==> config.mk <==
export PLATFORM = asap7
export DESIGN_NAME = high_score_tracker
export DESIGN_NICKNAME = d
export VERILOG_FILES = /design/src/rtl/high_score_tracker.sv
export SDC_FILE = /design/constraint.sdc
export NUM_CORES = 1
export LEC_CHECK = 0
export BUFFER_PORTS_ARGS = -buffer_cell BUFx2_ASAP7_75t_R
export CAP_MARGIN = 25
export CORE_MARGIN = 0.75
export CORE_UTILIZATION = 55
export CORNER = BC
export DETAILED_ROUTE_END_ITERATION = 7
export PLACE_DENSITY = 0.78
export RECOVER_POWER = 100
export SLEW_MARGIN = 20
export SYNTH_ARGS = -nofsm -noshare
export SYNTH_HDL_FRONTEND = slang
export SYNTH_SLANG_ARGS = --single-unit
==> constraint.sdc <==
# times in ps, capacitances in fF
create_clock -name CLK -period 255 [get_ports CLK]
set_input_delay 12.75 -clock CLK [delete_from_list [all_inputs] [get_ports CLK]]
set_output_delay 12.75 -clock CLK [all_outputs]
set_load 0.5 [all_outputs]
==> src/rtl/high_score_tracker.sv <==
// rtl/high_score_tracker.sv - BCD game score, best-score keeper and new-record blinker
//
// Counts points of the running game as a two-digit BCD score (saturating at 99),
// keeps the best finished-game score since reset, and blinks NEW_RECORD when a
// finished game strictly beats the best score.
//
// Optional feature macro: BEST_CLEAR_EN (adds CLEAR_BEST input; clears best in IDLE).
//
// Ports:
//   CLK          system clock, posedge
//   RST          asynchronous active-low reset
//   GAME_START   one-cycle pulse, new game begins / restarts
//   GAME_OVER    one-cycle pulse, game timer expired
//   POINT        one-cycle pulse, correct answer scored
//   CLEAR_BEST   (BEST_CLEAR_EN only) one-cycle pulse, clear best score while idle
//   SCORE_TENS   BCD tens of current / last game score
//   SCORE_ONES   BCD ones of current / last game score
//   BEST_TENS    BCD tens of best score
//   BEST_ONES    BCD ones of best score
//   GAME_ACTIVE  high while a game is being played
//   NEW_RECORD   blinking record indicator
module high_score_tracker #(
    parameter int BLINK_CYCLES  = 25000000,
    parameter int BLINK_TOGGLES = 6
) (
    input  logic       CLK,
    input  logic       RST,
    input  logic       GAME_START,
    input  logic       GAME_OVER,
    input  logic       POINT,
`ifdef BEST_CLEAR_EN
    input  logic       CLEAR_BEST,
`endif
    output logic [3:0] SCORE_TENS,
    output logic [3:0] SCORE_ONES,
    output logic [3:0] BEST_TENS,
    output logic [3:0] BEST_ONES,
    output logic       GAME_ACTIVE,
    output logic       NEW_RECORD
);

    localparam int BW = (BLINK_CYCLES > 1) ? $clog2(BLINK_CYCLES) : 1;
    localparam int TW = $clog2(BLINK_TOGGLES + 1);
    localparam logic [BW-1:0] BLINK_LAST  = BW'(BLINK_CYCLES - 1);
    localparam logic [TW-1:0] TOGGLE_LAST = TW'(BLINK_TOGGLES);

    typedef enum logic [1:0] {
        IDLE      = 2'd0,
        PLAY      = 2'd1,
        CHECK     = 2'd2,
        CELEBRATE = 2'd3
    } state_t;

    state_t        state_q, state_d;
    logic [3:0]    score_tens_q, score_tens_d;
    logic [3:0]    score_ones_q, score_ones_d;
    logic [3:0]    best_tens_q, best_tens_d;
    logic [3:0]    best_ones_q, best_ones_d;
    logic          game_active_q, game_active_d;
    logic          new_record_q, new_record_d;
    logic [BW-1:0] blink_cnt_q, blink_cnt_d;
    logic [TW-1:0] toggle_cnt_q, toggle_cnt_d;

    logic          clear_best;
    logic [TW-1:0] toggle_inc;

    always_comb begin
        state_d      = state_q;
        score_tens_d = score_tens_q;
        score_ones_d = score_ones_q;
        best_tens_d  = best_tens_q;
        best_ones_d  = best_ones_q;
        new_record_d = new_record_q;
        blink_cnt_d  = blink_cnt_q;
        toggle_cnt_d = toggle_cnt_q;
        toggle_inc   = toggle_cnt_q + TW'(1);
        clear_best   = 1'b0;
`ifdef BEST_CLEAR_EN
        clear_best   = CLEAR_BEST;
`endif

        case (state_q)
            IDLE: begin
                if (clear_best) begin
                    best_tens_d = 4'd0;
                    best_ones_d = 4'd0;
                end
                if (GAME_START) begin
                    score_tens_d = 4'd0;
                    score_ones_d = 4'd0;
                    state_d      = PLAY;
                end
            end

            PLAY: begin
                // A restart takes priority over the timer expiring in the same cycle.
                if (GAME_START) begin
                    score_tens_d = 4'd0;
                    score_ones_d = 4'd0;
                end else begin
                    if (POINT && !(score_tens_q == 4'd9 && score_ones_q == 4'd9)) begin
                        if (score_ones_q == 4'd9) begin
                            score_ones_d = 4'd0;
                            score_tens_d = score_tens_q + 4'd1;
                        end else begin
                            score_ones_d = score_ones_q + 4'd1;
                        end
                    end
                    if (GAME_OVER) begin
                        state_d = CHECK;
                    end
                end
            end

            CHECK: begin
                // Packed BCD digits compare in the same order as their decimal values.
                if ({score_tens_q, score_ones_q} > {best_tens_q, best_ones_q}) begin
                    best_tens_d  = score_tens_q;
                    best_ones_d  = score_ones_q;
                    new_record_d = 1'b1;
                    blink_cnt_d  = '0;
                    toggle_cnt_d = TW'(1);
                    state_d      = CELEBRATE;
                end else begin
                    state_d = IDLE;
                end
            end

            CELEBRATE: begin
                if (GAME_START) begin
                    new_record_d = 1'b0;
                    blink_cnt_d  = '0;
                    toggle_cnt_d = '0;
                    score_tens_d = 4'd0;
                    score_ones_d = 4'd0;
                    state_d      = PLAY;
                end else if (blink_cnt_q == BLINK_LAST) begin
                    blink_cnt_d  = '0;
                    toggle_cnt_d = toggle_inc;
                    // The rising edge at entry is toggle 1, so the final toggle lands low.
                    if (toggle_inc == TOGGLE_LAST) begin
                        new_record_d = 1'b0;
                        state_d      = IDLE;
                    end else begin
                        new_record_d = ~new_record_q;
                    end
                end else begin
                    blink_cnt_d = blink_cnt_q + BW'(1);
                end
            end

            default: begin
                state_d = IDLE;
            end
        endcase

        game_active_d = (state_d == PLAY);
    end

    always_ff @(posedge CLK or negedge RST) begin
        if (!RST) begin
            state_q       <= IDLE;
            score_tens_q  <= 4'd0;
            score_ones_q  <= 4'd0;
            best_tens_q   <= 4'd0;
            best_ones_q   <= 4'd0;
            game_active_q <= 1'b0;
            new_record_q  <= 1'b0;
            blink_cnt_q   <= '0;
            toggle_cnt_q  <= '0;
        end else begin
            state_q       <= state_d;
            score_tens_q  <= score_tens_d;
            score_ones_q  <= score_ones_d;
            best_tens_q   <= best_tens_d;
            best_ones_q   <= best_ones_d;
            game_active_q <= game_active_d;
            new_record_q  <= new_record_d;
            blink_cnt_q   <= blink_cnt_d;
            toggle_cnt_q  <= toggle_cnt_d;
        end
    end

    assign SCORE_TENS  = score_tens_q;
    assign SCORE_ONES  = score_ones_q;
    assign BEST_TENS   = best_tens_q;
    assign BEST_ONES   = best_ones_q;
    assign GAME_ACTIVE = game_active_q;
    assign NEW_RECORD  = new_record_q;

endmodule

==> results of run 1 <==
cell families (layout without fill, tap and decap cells):
logic type / after synthesis / in the layout / share of synthesized area, %
compound gates: 90 / 90 / 24.7
simple gates: 110 / 110 / 23.5
other cells: 1 / 48 / 0.0984
fa+ha+maj: 1 / 1 / 0.295
buf+inv: 57 / 116 / 7.58
flops: 48 / 48 / 40.9
xor+xnor: 8 / 8 / 2.89
cells in the mapped netlist, types with 2 or more instances:
| master | n |
|---|---|
| AO221x1 | 5 |
| BUFx6f | 4 |
| OAI22x1 | 2 |
| AND4x1 | 4 |
| BUFx3 | 4 |
| AND3x1 | 12 |
| BUFx2 | 10 |
| NOR2x1 | 7 |
| OA21x2 | 24 |
| AOI22x1 | 4 |
| AND5x1 | 3 |
| AO21x1 | 14 |
| INVx1 | 39 |
| OR3x2 | 2 |
| OA31x2 | 7 |
| OR2x2 | 10 |
| OR5x1 | 5 |
| AND2x2 | 9 |
| AO32x1 | 4 |
| OR3x1 | 13 |
| AOI21x1 | 8 |
| OAI21x1 | 14 |
| XNOR2x2 | 8 |
| OR4x1 | 12 |
| NAND2x1 | 27 |
| OA211x2 | 5 |
| DFFASRHQNx1 | 48 |
power groups by stage:
stage               clock [mW]  sequential (mW)  combinational [mW]
floorplan                    0            0.354               0.380
global placement             0            0.360               0.476
detailed placement           0            0.360               0.481
CTS                      0.110            0.354               0.482
global route             0.118            0.359               0.513
finish                   0.109            0.354               0.489
timing repair:
item / CTS / global route
setup endpoints to repair: 0 / 3
gates resized for setup: 0 / 1
endpoints found under the hold margin: 5 / 0
hold buffers: 2 / 0
setup buffers: 0 / 4
per-layer routing:
metal  global-route usage (%)  wire length [um]
M5                       2.18                18
M7                          0                 0
M2                       24.0               321
M3                       18.8               415
M6                          0                 0
M4                       1.65                70
final timing paths:
check | startpoint | endpoint | slack, ps | cells past startpoint
worst max-delay path | blink_cnt_q[2]$_DFFE_PN0P_ | GAME_ACTIVE$_DFF_PN0_ | 4 | 7
worst min-delay path | RST | blink_cnt_q[18]$_DFFE_PN0P_ | -1 | 1
worst max register to register | blink_cnt_q[2]$_DFFE_PN0P_ | GAME_ACTIVE$_DFF_PN0_ | 4 | 7
worst min register to register | toggle_cnt_q[2]$_DFFE_PN0P_ | toggle_cnt_q[2]$_DFFE_PN0P_ | 43 | 1
max in group asynchronous | RST | BEST_TENS[0]$_DFFE_PN0P_ | 225 | 1
min in group CLK | GAME_OVER | state_q[1]$_DFF_PN0_ | 5 | 3
critical path: cells and delay by family (launching register included):
family | cells | cell delay, ps
AND/OR/NAND/NOR | 4 | 136
buffers and inverters | 1 | 16
flip-flops | 1 | 46
AO/OA/AOI/OAI | 2 | 36
per-stage QoR:
step | setup slack (ps) | area (um2)
after global placement | 9.29 | 52.6
after detailed placement | 6.54 | 52.6
after global routing | -0.150 | 53.6
after floorplan | -14.8 | 46.5
after CTS | 1.73 | 53.1
final | 3.60 | 53.6
flip-flops by register name, indices dropped and copies added, names as in the netlist:
name and flops:
BEST_ONES 4, BEST_TENS 4, SCORE_TENS 4, NEW_RECORD 1, blink_cnt_q 25, state_q 2, SCORE_ONES 4, toggle_cnt_q 3
GAME_ACTIVE 1
layout make-up:
class | instances | area (um2) | share of cell area [%]
Clock buffer | 5 | 0.365 | 0.681
Sequential cell | 48 | 18.2 | 34.0
Inverter | 39 | 1.71 | 3.19
Tie cell | 48 | 2.10 | 3.92
Multi-Input combinational cell | 209 | 23.0 | 43.0
Tap cell | 66 | 1.92 | 3.59
Timing Repair Buffer | 72 | 6.25 | 11.7
==> run summary, run 1 <==
Setup_tns = 0 ps
Post-Layout Cell Count = 487
Die Area = 110 um2
Clock skew = 4.57 ps
Placed Cells = 476
Worst skew pair latency = 41 ps
Fmax = 3980 MHz
Root Buffer = BUFx2
Worst-path cell chain = OR4x2, OR4x1, OR5x2, BUFx6f, OR4x1, AO221x1, AOI211x1
Rows = 33
Required @ worst endpoint = 281 ps
Critical Path Source Type = flop
Hold Vio Cnt, Final = 2
Main synth FF type = DFFASRHQNx1
Min-delay worst type = input port to async pin
Netlist cell types = 38
Share of layout cells above drive strength 1 = 35.6%
Largest net degree at the start of global routing = 49
Final core area utilization = 67.1%
Failing checks = hold timing
Crit-path max FO = 3
Critical-path top delay cell = DFFASRHQNx1
Starting Density = 55.6%
Routability congestion estimate = 0.581
Seq/Total Area, Yosys = 40.9%
Net Sw Frac = 41.0%
Post-layout total power = 0.952 mW
Number of placed I/O pins = 23
Int Pwr = 0.562 mW
Die Width = 10.5 um
Setup violators final = 0
Maximum VDD drop = 5390 uV
Area of the core = 79.9 um2
Clock-pin slew on the worst setup and hold paths = 29 ps
WS Path Type = flop to flop
HPWL Detailed = 620 um
Slew margin rel. = 51.7%
Pwr Density = 17800 nW/um2
Dominant cells by area after synthesis = DFFASRHQNx1 (41%), OA21x2 (5.5%), NAND2x1 (5.3%), INVx1 (3.8%), OAI21x1 (3.7%)
Port-buffer cells = 22
Wire length per cell = 1.70 um
Pleak = 30.7 nW
FILL cells = 458
Most frequent cells in the layout = DFFASRHQNx1 (48), TIEHIx1 (48), INVx1 (39)
Vias/cell = 6.90
Hold WS = -1.15 ps
Clock Power Share = 11.5%
First DRT Iteration DRCs = 66
Drt total wl = 826 um
Total GRT Usage = 9.52%
Sequential Power Share = 37.1%
YS warnings = 1
DRT Pass-1 Iters = 4
Number of clock sinks = 48
Detail Route Antenna Nets = 0
Switching power = 0.390 mW
Worst-Margin Slew = 155 ps
Crit-path max cell delay = 46 ps
CTS max path bufs = 2
Die Y = 10.5 um
Yosys reg bits = 48
Avg Cell Area, Syn = 0.141 um2
First-pass GRT wire length = 1370 um
Fraction of registers with async set/reset = 100%
Comb pwr share = 51.4%
Most used cell, CP = OR4x1
CTS H-tree depth = 2
Cell Area, Synth = 44.4 um2
Critical Path End Type = flop
MaxCap Viol Count = 0
GR Overflow Total = 0
Routed vias = 3358
Final period demand of the worst path = 251 ps
Crit share post-route = 98.6%
Slew Viols, Final = 0
Top cell type by total area after synthesis = DFFASRHQNx1
CTS tree = done
DR DRC count = 0
Vias in the first global route = 3099
Cts bufs inserted = 5
Synth Instances = 315
Outcome = finished, violations left
CP arrival = 277 ps
Area growth, synth to finish = 20.5%
Fin nets = 428
Synth top area share = 40.9%
Antenna diode count = 0
(Power assumes the default switching activity.)
==> inputs of run 2 (changes only) <==
HOLD_SLACK_MARGIN = 6.0   (was unset)
==> run 2 against run 1 <==
The run now ends clean. Sequential power hardly changed. Count of clock-buffer cells in the layout unchanged. Die area unchanged. Global-route usage about the same. Core utilization is 0.27 points higher. Cell area grew 0.41%. Final cell count increased by 0.62%. Maximum frequency rose by 0.15%. Register-to-register slack hardly changed. Highest routed layer unchanged.
==> run summary, run 2 (synthesized netlist as in run 1, its figures left out) <==
MaxCap Viol Count = 0 (unchanged)
DR DRC count = 0 (unchanged)
Slew Viols, Final = 0 (unchanged)
Number of placed I/O pins = 23 (unchanged)
Pwr Density = 17700 nW/um2 (-0.33%)
CTS H-tree depth = 2 (unchanged)
Final core area utilization = 67.3% (+0.27 points)
Root Buffer = BUFx2
Slew margin rel. = 51.9% (+0.16 points)
Area of the core = 79.9 um2 (unchanged)
Final worst setup slack = 3.98 ps (+0.379 ps)
Number of clock sinks = 48 (unchanged)
Antenna diode count = 0 (unchanged)
Setup violators final = 0 (unchanged)
Most frequent cells in the layout = DFFASRHQNx1 (48), TIEHIx1 (48), INVx1 (39), BUFx2 (39), BUFx3 (34)
Drt total wl = 826 um (unchanged)
Die Area = 110 um2 (unchanged)
Worst slack, placed = 6.54 ps (unchanged)
FILL cells = 459 (+0.22%)
Clock-pin slew on the worst setup and hold paths = 29 ps (about the same)
First DRT Iteration DRCs = 72 (+9.1%)
Routed length on M4 = 72 um (+2.9%)
Wire length per cell = 1.69 um (-0.61%)
Post-layout total power = 0.953 mW (about the same)
Starting Density = 55.6% (unchanged)
Fin nets = 431 (+0.70%)
Vias in the first global route = 3107 (+0.26%)
Cts bufs inserted = 5 (unchanged)
Required @ worst endpoint = 281 ps (about the same)
Critical Path End Type = flop
HPWL Detailed = 620 um (unchanged)
Setup_tns = 0 ps (unchanged)
Share of layout cells above drive strength 1 = 36.1% (+0.46 points)
Port-buffer cells = 22 (unchanged)
Area growth, synth to finish = 21.0%
Routability congestion estimate = 0.581 (unchanged)
Rows = 33 (unchanged)
CTS tree = done
M3 wire length = 415 um (unchanged)
Min-delay worst type = input port to flop
GR Overflow Total = 0 (unchanged)
Placed Cells = 476 (unchanged)
WS Path Type = flop to flop
Post-Place Cell Area = 52.6 um2 (unchanged)
Max FFs per register = 25 (unchanged)
Worst skew pair latency = 41 ps (about the same)
Die Width = 10.5 um (unchanged)
Critical Path Source Type = flop
Largest reg by FF count = blink_cnt_q
CP arrival = 277 ps (about the same)
Crit share post-route = 98.4% (-0.15 points)
Maximum VDD drop = 5380 uV (about the same)
Worst-Margin Slew = 154 ps (-0.520 ps)
First-pass GRT wire length = 1380 um (+0.29%)
Detail Route Antenna Nets = 0 (unchanged)
Vias/cell = 6.88 (-0.20%)
Routed M2 length = 320 um (-0.31%)
Total GRT Usage = 9.55% (+0.033 points)
CTS max path bufs = 2 (unchanged)
Pleak = 30.9 nW (+0.42%)
Crit-path max FO = 3 (unchanged)
Outcome = finished clean
Fmax = 3980 MHz (+0.15%)
Clock skew = 4.44 ps (-0.125 ps)
Largest net degree at the start of global routing = 49 (unchanged)
Post-Layout Cell Count = 490 (+0.62%)
Routed vias = 3372 (+0.42%)
Hold Vio Cnt, Final = 0 (-2)
Die Y = 10.5 um (unchanged)
Hold WS = 9.82 ps (+11.0 ps)
DRT Pass-1 Iters = 4 (unchanged)
Final instance area = 53.8 um2 (+0.41%)
Final period demand of the worst path = 251 ps (-0.379 ps)
[run 2: changes by cell type in the layout (fill, tap and decap cells not counted)]
cell   delta
BUFx2     +3
[run 2: final timing paths]
path                       depth (start not counted)                     endpoint  slack, ps                   startpoint
setup / recovery                                   7        GAME_ACTIVE$_DFF_PN0_          4   blink_cnt_q[2]$_DFFE_PN0P_
setup reg to reg                                   7        GAME_ACTIVE$_DFF_PN0_          4   blink_cnt_q[2]$_DFFE_PN0P_
min in group asynchronous                          2  blink_cnt_q[19]$_DFFE_PN0P_         10                          RST
hold / removal                                     5         state_q[0]$_DFF_PN0_         10                    GAME_OVER
hold reg to reg                                    1  toggle_cnt_q[2]$_DFFE_PN0P_         43  toggle_cnt_q[2]$_DFFE_PN0P_
max in group asynchronous                          2     BEST_TENS[0]$_DFFE_PN0P_        214                          RST
[run 2: report_power, final]
part / switching, mW / leakage [nW] / total, mW / internal, mW
Clock: 0.0826 / 0.217 / 0.110 / 0.0269
Combinational: 0.244 / 25.6 / 0.489 / 0.245
Sequential: 0.0631 / 5.05 / 0.354 / 0.290
[run 2: cell type report]
type / count / area (um2) / area share (%)
flip-flops and latches: 48 / 18.2 / 33.8
multi-input cells: 209 / 23.0 / 42.8
repair buffers: 75 / 6.47 / 12.0
well taps: 66 / 1.92 / 3.58
tie cells: 48 / 2.10 / 3.90
inverters: 39 / 1.71 / 3.17
clock buffers: 5 / 0.365 / 0.678
[run 2: what timing repair did]
item | 4_1_cts | 5_1_grt
setup buffers | 0 | 4
resized for setup | 0 | 1
setup endpoints to repair | 0 | 3
hold buffers | 4 | 1
hold endpoints to repair | 47 | 1
[run 2: metal layers]
layer / GRT usage, % / up-vias / share of wire (%)
M5: 2.18 / 0 / 2.1
M1: - / 1278 / -
M4: 1.65 / 27 / 8.7
M2: 24.0 / 1880 / 39
M6: 0 / 0 / 0
M7: 0 / - / 0
M3: 18.9 / 187 / 50
[run 2: worst max-delay path, stage by stage (launching register included)]
cell and delay (ps):
DFFASRHQNx1 46, OR4x2 36, OR4x1 28, OR5x2 44, BUFx6f 16, OR4x1 28
AO221x1 25, AOI211x1 11
==> inputs of run 3 (changes only) <==
CORE_MARGIN = unset   (was 0.75)
CTS_CLUSTER_DIAMETER = 25   (was unset)
==> run 3 against run 2 <==
The run now ends with hold timing unresolved. Register-to-register slack improved by 2 ps. Flip-flop and latch count unchanged. Clock skew rose by 1.4 ps. Maximum frequency rose by 0.62%. Cell area is 1.7% lower. Setup slack improved by 1.5 ps. Wire length down 3.8%. Critical path type unchanged. Critical endpoint is now blink_cnt_q[15]$_DFFE_PN0P_. Largest cell class unchanged.
==> run summary, run 3 (synthesized netlist as in run 1, its figures left out) <==
Setup violators final = 0 (unchanged)
Hold Vio Cnt, Final = 1 (+1)
Total GRT Usage = 8.39% (-1.2 points)
Die Y = 11.0 um (+4.8%)
Pleak = 29.5 nW (-4.5%)
Largest reg by FF count = blink_cnt_q
Clock skew = 5.87 ps (+1.42 ps)
Worst-Margin Slew = 170 ps (+15.6 ps)
First DRT Iteration DRCs = 79 (+9.7%)
Rows = 32 (-3.0%)
Largest net degree at the start of global routing = 49 (unchanged)
Worst slack, placed = 1.09 ps (-5.46 ps)
First-pass GRT wire length = 1350 um (-1.7%)
Root Buffer = BUFx2
Final worst setup slack = 5.53 ps (+1.55 ps)
Min-delay worst type = input port to async pin
Number of placed I/O pins = 23 (unchanged)
Routed vias = 3284 (-2.6%)
Placed Cells = 469 (-1.5%)
Port-buffer cells = 22 (unchanged)
DR DRC count = 0 (unchanged)
Slew margin rel. = 47.0% (-4.9 points)
DRT Pass-1 Iters = 3 (-1)
Post-Layout Cell Count = 483 (-1.4%)
Clock Power Share = 12.9% (+1.4 points)
Starting Density = 57.7% (+2.1 points)
Vias in the first global route = 3052 (-1.8%)
Footprint of the multi-input gates = 22.9 um2 (-0.57%)
Sequential Power Share = 37.2% (about the same)
Die Width = 11.0 um (+4.8%)
Outcome = finished, violations left
CTS H-tree depth = 2 (unchanged)
WS Path Type = flop to flop
Worst skew pair latency = 43 ps (+2 ps)
Crit-path max FO = 16 (+13)
Vias/cell = 6.80 (-1.2%)
Setup_tns = 0 ps (unchanged)
GR Overflow Total = 0 (unchanged)
FILL cells = 417 (-9.2%)
Wire length per cell = 1.65 um (-2.4%)
Clock-pin slew on the worst setup and hold paths = 31 ps (+2 ps)
Required @ worst endpoint = 293 ps (+12 ps)
Share of layout cells above drive strength 1 = 34.8% (-1.2 points)
Area of the core = 77.0 um2 (-3.6%)
Maximum VDD drop = 5850 uV (+8.6%)
Net Sw Frac = 41.3% (+0.38 points)
Switching power = 0.392 mW (+0.58%)
Critical Path End Type = flop
Die Area = 121 um2 (+9.8%)
CTS max path bufs = 2 (unchanged)
R2R Setup Slk = 6 ps (+2 ps)
Number of clock sinks = 48 (unchanged)
Drt total wl = 795 um (-3.8%)
CP arrival = 287 ps (+10 ps)
Most frequent cells in the layout = DFFASRHQNx1 (48), TIEHIx1 (48), INVx1 (39)
RSZ-0062 raised after global routing = no
Max FFs per register = 25 (unchanged)
Int Pwr = 0.557 mW (-0.99%)
Cts bufs inserted = 5 (unchanged)
Final instance area = 52.9 um2 (-1.7%)
Comb pwr share = 49.9% (-1.5 points)
Fin nets = 424 (-1.6%)
Detail Route Antenna Nets = 0 (unchanged)
Post-Place Cell Area = 51.8 um2 (-1.4%)
Final period demand of the worst path = 249 ps (-1.55 ps)
HPWL Detailed = 604 um (-2.6%)
MaxCap Viol Count = 0 (unchanged)
Hold WS = -0.234 ps (-10.0 ps)
Pwr Density = 18000 nW/um2 (+1.4%)
Antenna diode count = 0 (unchanged)
Post-layout total power = 0.949 mW (-0.34%)
Final core area utilization = 68.7% (+1.3 points)
Failing checks = hold timing
Area growth, synth to finish = 18.9%
Critical Path Source Type = flop
Slew Viols, Final = 0 (unchanged)
Routability congestion estimate = 0.556 (-4.4%)
Fmax = 4010 MHz (+0.62%)
Crit share post-route = 97.8% (-0.61 points)
Register area = 18.2 um2 (unchanged)
CTS tree = done
## run 3: changes by cell type in the layout (fill, tap and decap cells not counted), sizes merged
cell / delta
BUF: -7
INV: +2
## run 3: routing by layer
metal | GRT usage, % | routed length (um) | vias to the layer above
M7 | 0 | 0 | -
M1 | - | - | 1266
M2 | 18.7 | 288 | 1816
M6 | 0 | 0 | 0
M3 | 18.1 | 419 | 186
M5 | 1.71 | 15 | 0
M4 | 2.11 | 72 | 16
## run 3: repair_timing
| item | 4_1_cts | 5_1_grt |
|---|---|---|
| setup buffers | 0 | 2 |
| hold buffers | 5 | 0 |
| setup endpoints to repair | 2 | 5 |
| cloned | 0 | 0 |
| hold endpoints to repair | 56 | 0 |
| pin swaps | 0 | 2 |
| resized for setup | 1 | 0 |
## run 3: path summary, 6_finish.rpt
path,endpoint,start,cells after the start
max,blink_cnt_q[15]$_DFFE_PN0P_,blink_cnt_q[3]$_DFFE_PN0P_,8
min,BEST_ONES[3]$_DFFE_PN0P_,RST,2
max reg2reg,blink_cnt_q[15]$_DFFE_PN0P_,blink_cnt_q[3]$_DFFE_PN0P_,8
min reg2reg,NEW_RECORD$_DFFE_PN0P_,NEW_RECORD$_DFFE_PN0P_,1
max in group asynchronous,SCORE_TENS[2]$_DFFE_PN0P_,RST,2
min in group CLK,blink_cnt_q[4]$_DFFE_PN0P_,GAME_START,4
## run 3: layout make-up
type | instances | share of cell area (%)
flip-flops and latches | 48 | 34.4
clock inverters | 2 | 0.276
repair buffers | 68 | 10.6
well taps | 64 | 3.53
clock buffers | 5 | 0.690
tie cells | 48 | 3.97
inverters | 39 | 3.23
multi-input cells | 209 | 43.3
## run 3: critical path, stage by stage (launching register included)
cell and delay (ps):
DFFASRHQNx1 48, OR4x2 37, OR4x1 31, OR5x2 42
NAND2x2 12, BUFx6f 20, OR2x2 23, OAI21x1 8
OA31x2 20
## run 3: power groups by stage
stage / Clock [mW] / Sequential [mW] / Combinational (mW)
floorplan: 0 / 0.354 / 0.380
global placement: 0 / 0.359 / 0.468
detailed placement: 0 / 0.360 / 0.472
CTS: 0.124 / 0.353 / 0.476
global route: 0.129 / 0.359 / 0.497
finish: 0.122 / 0.353 / 0.474
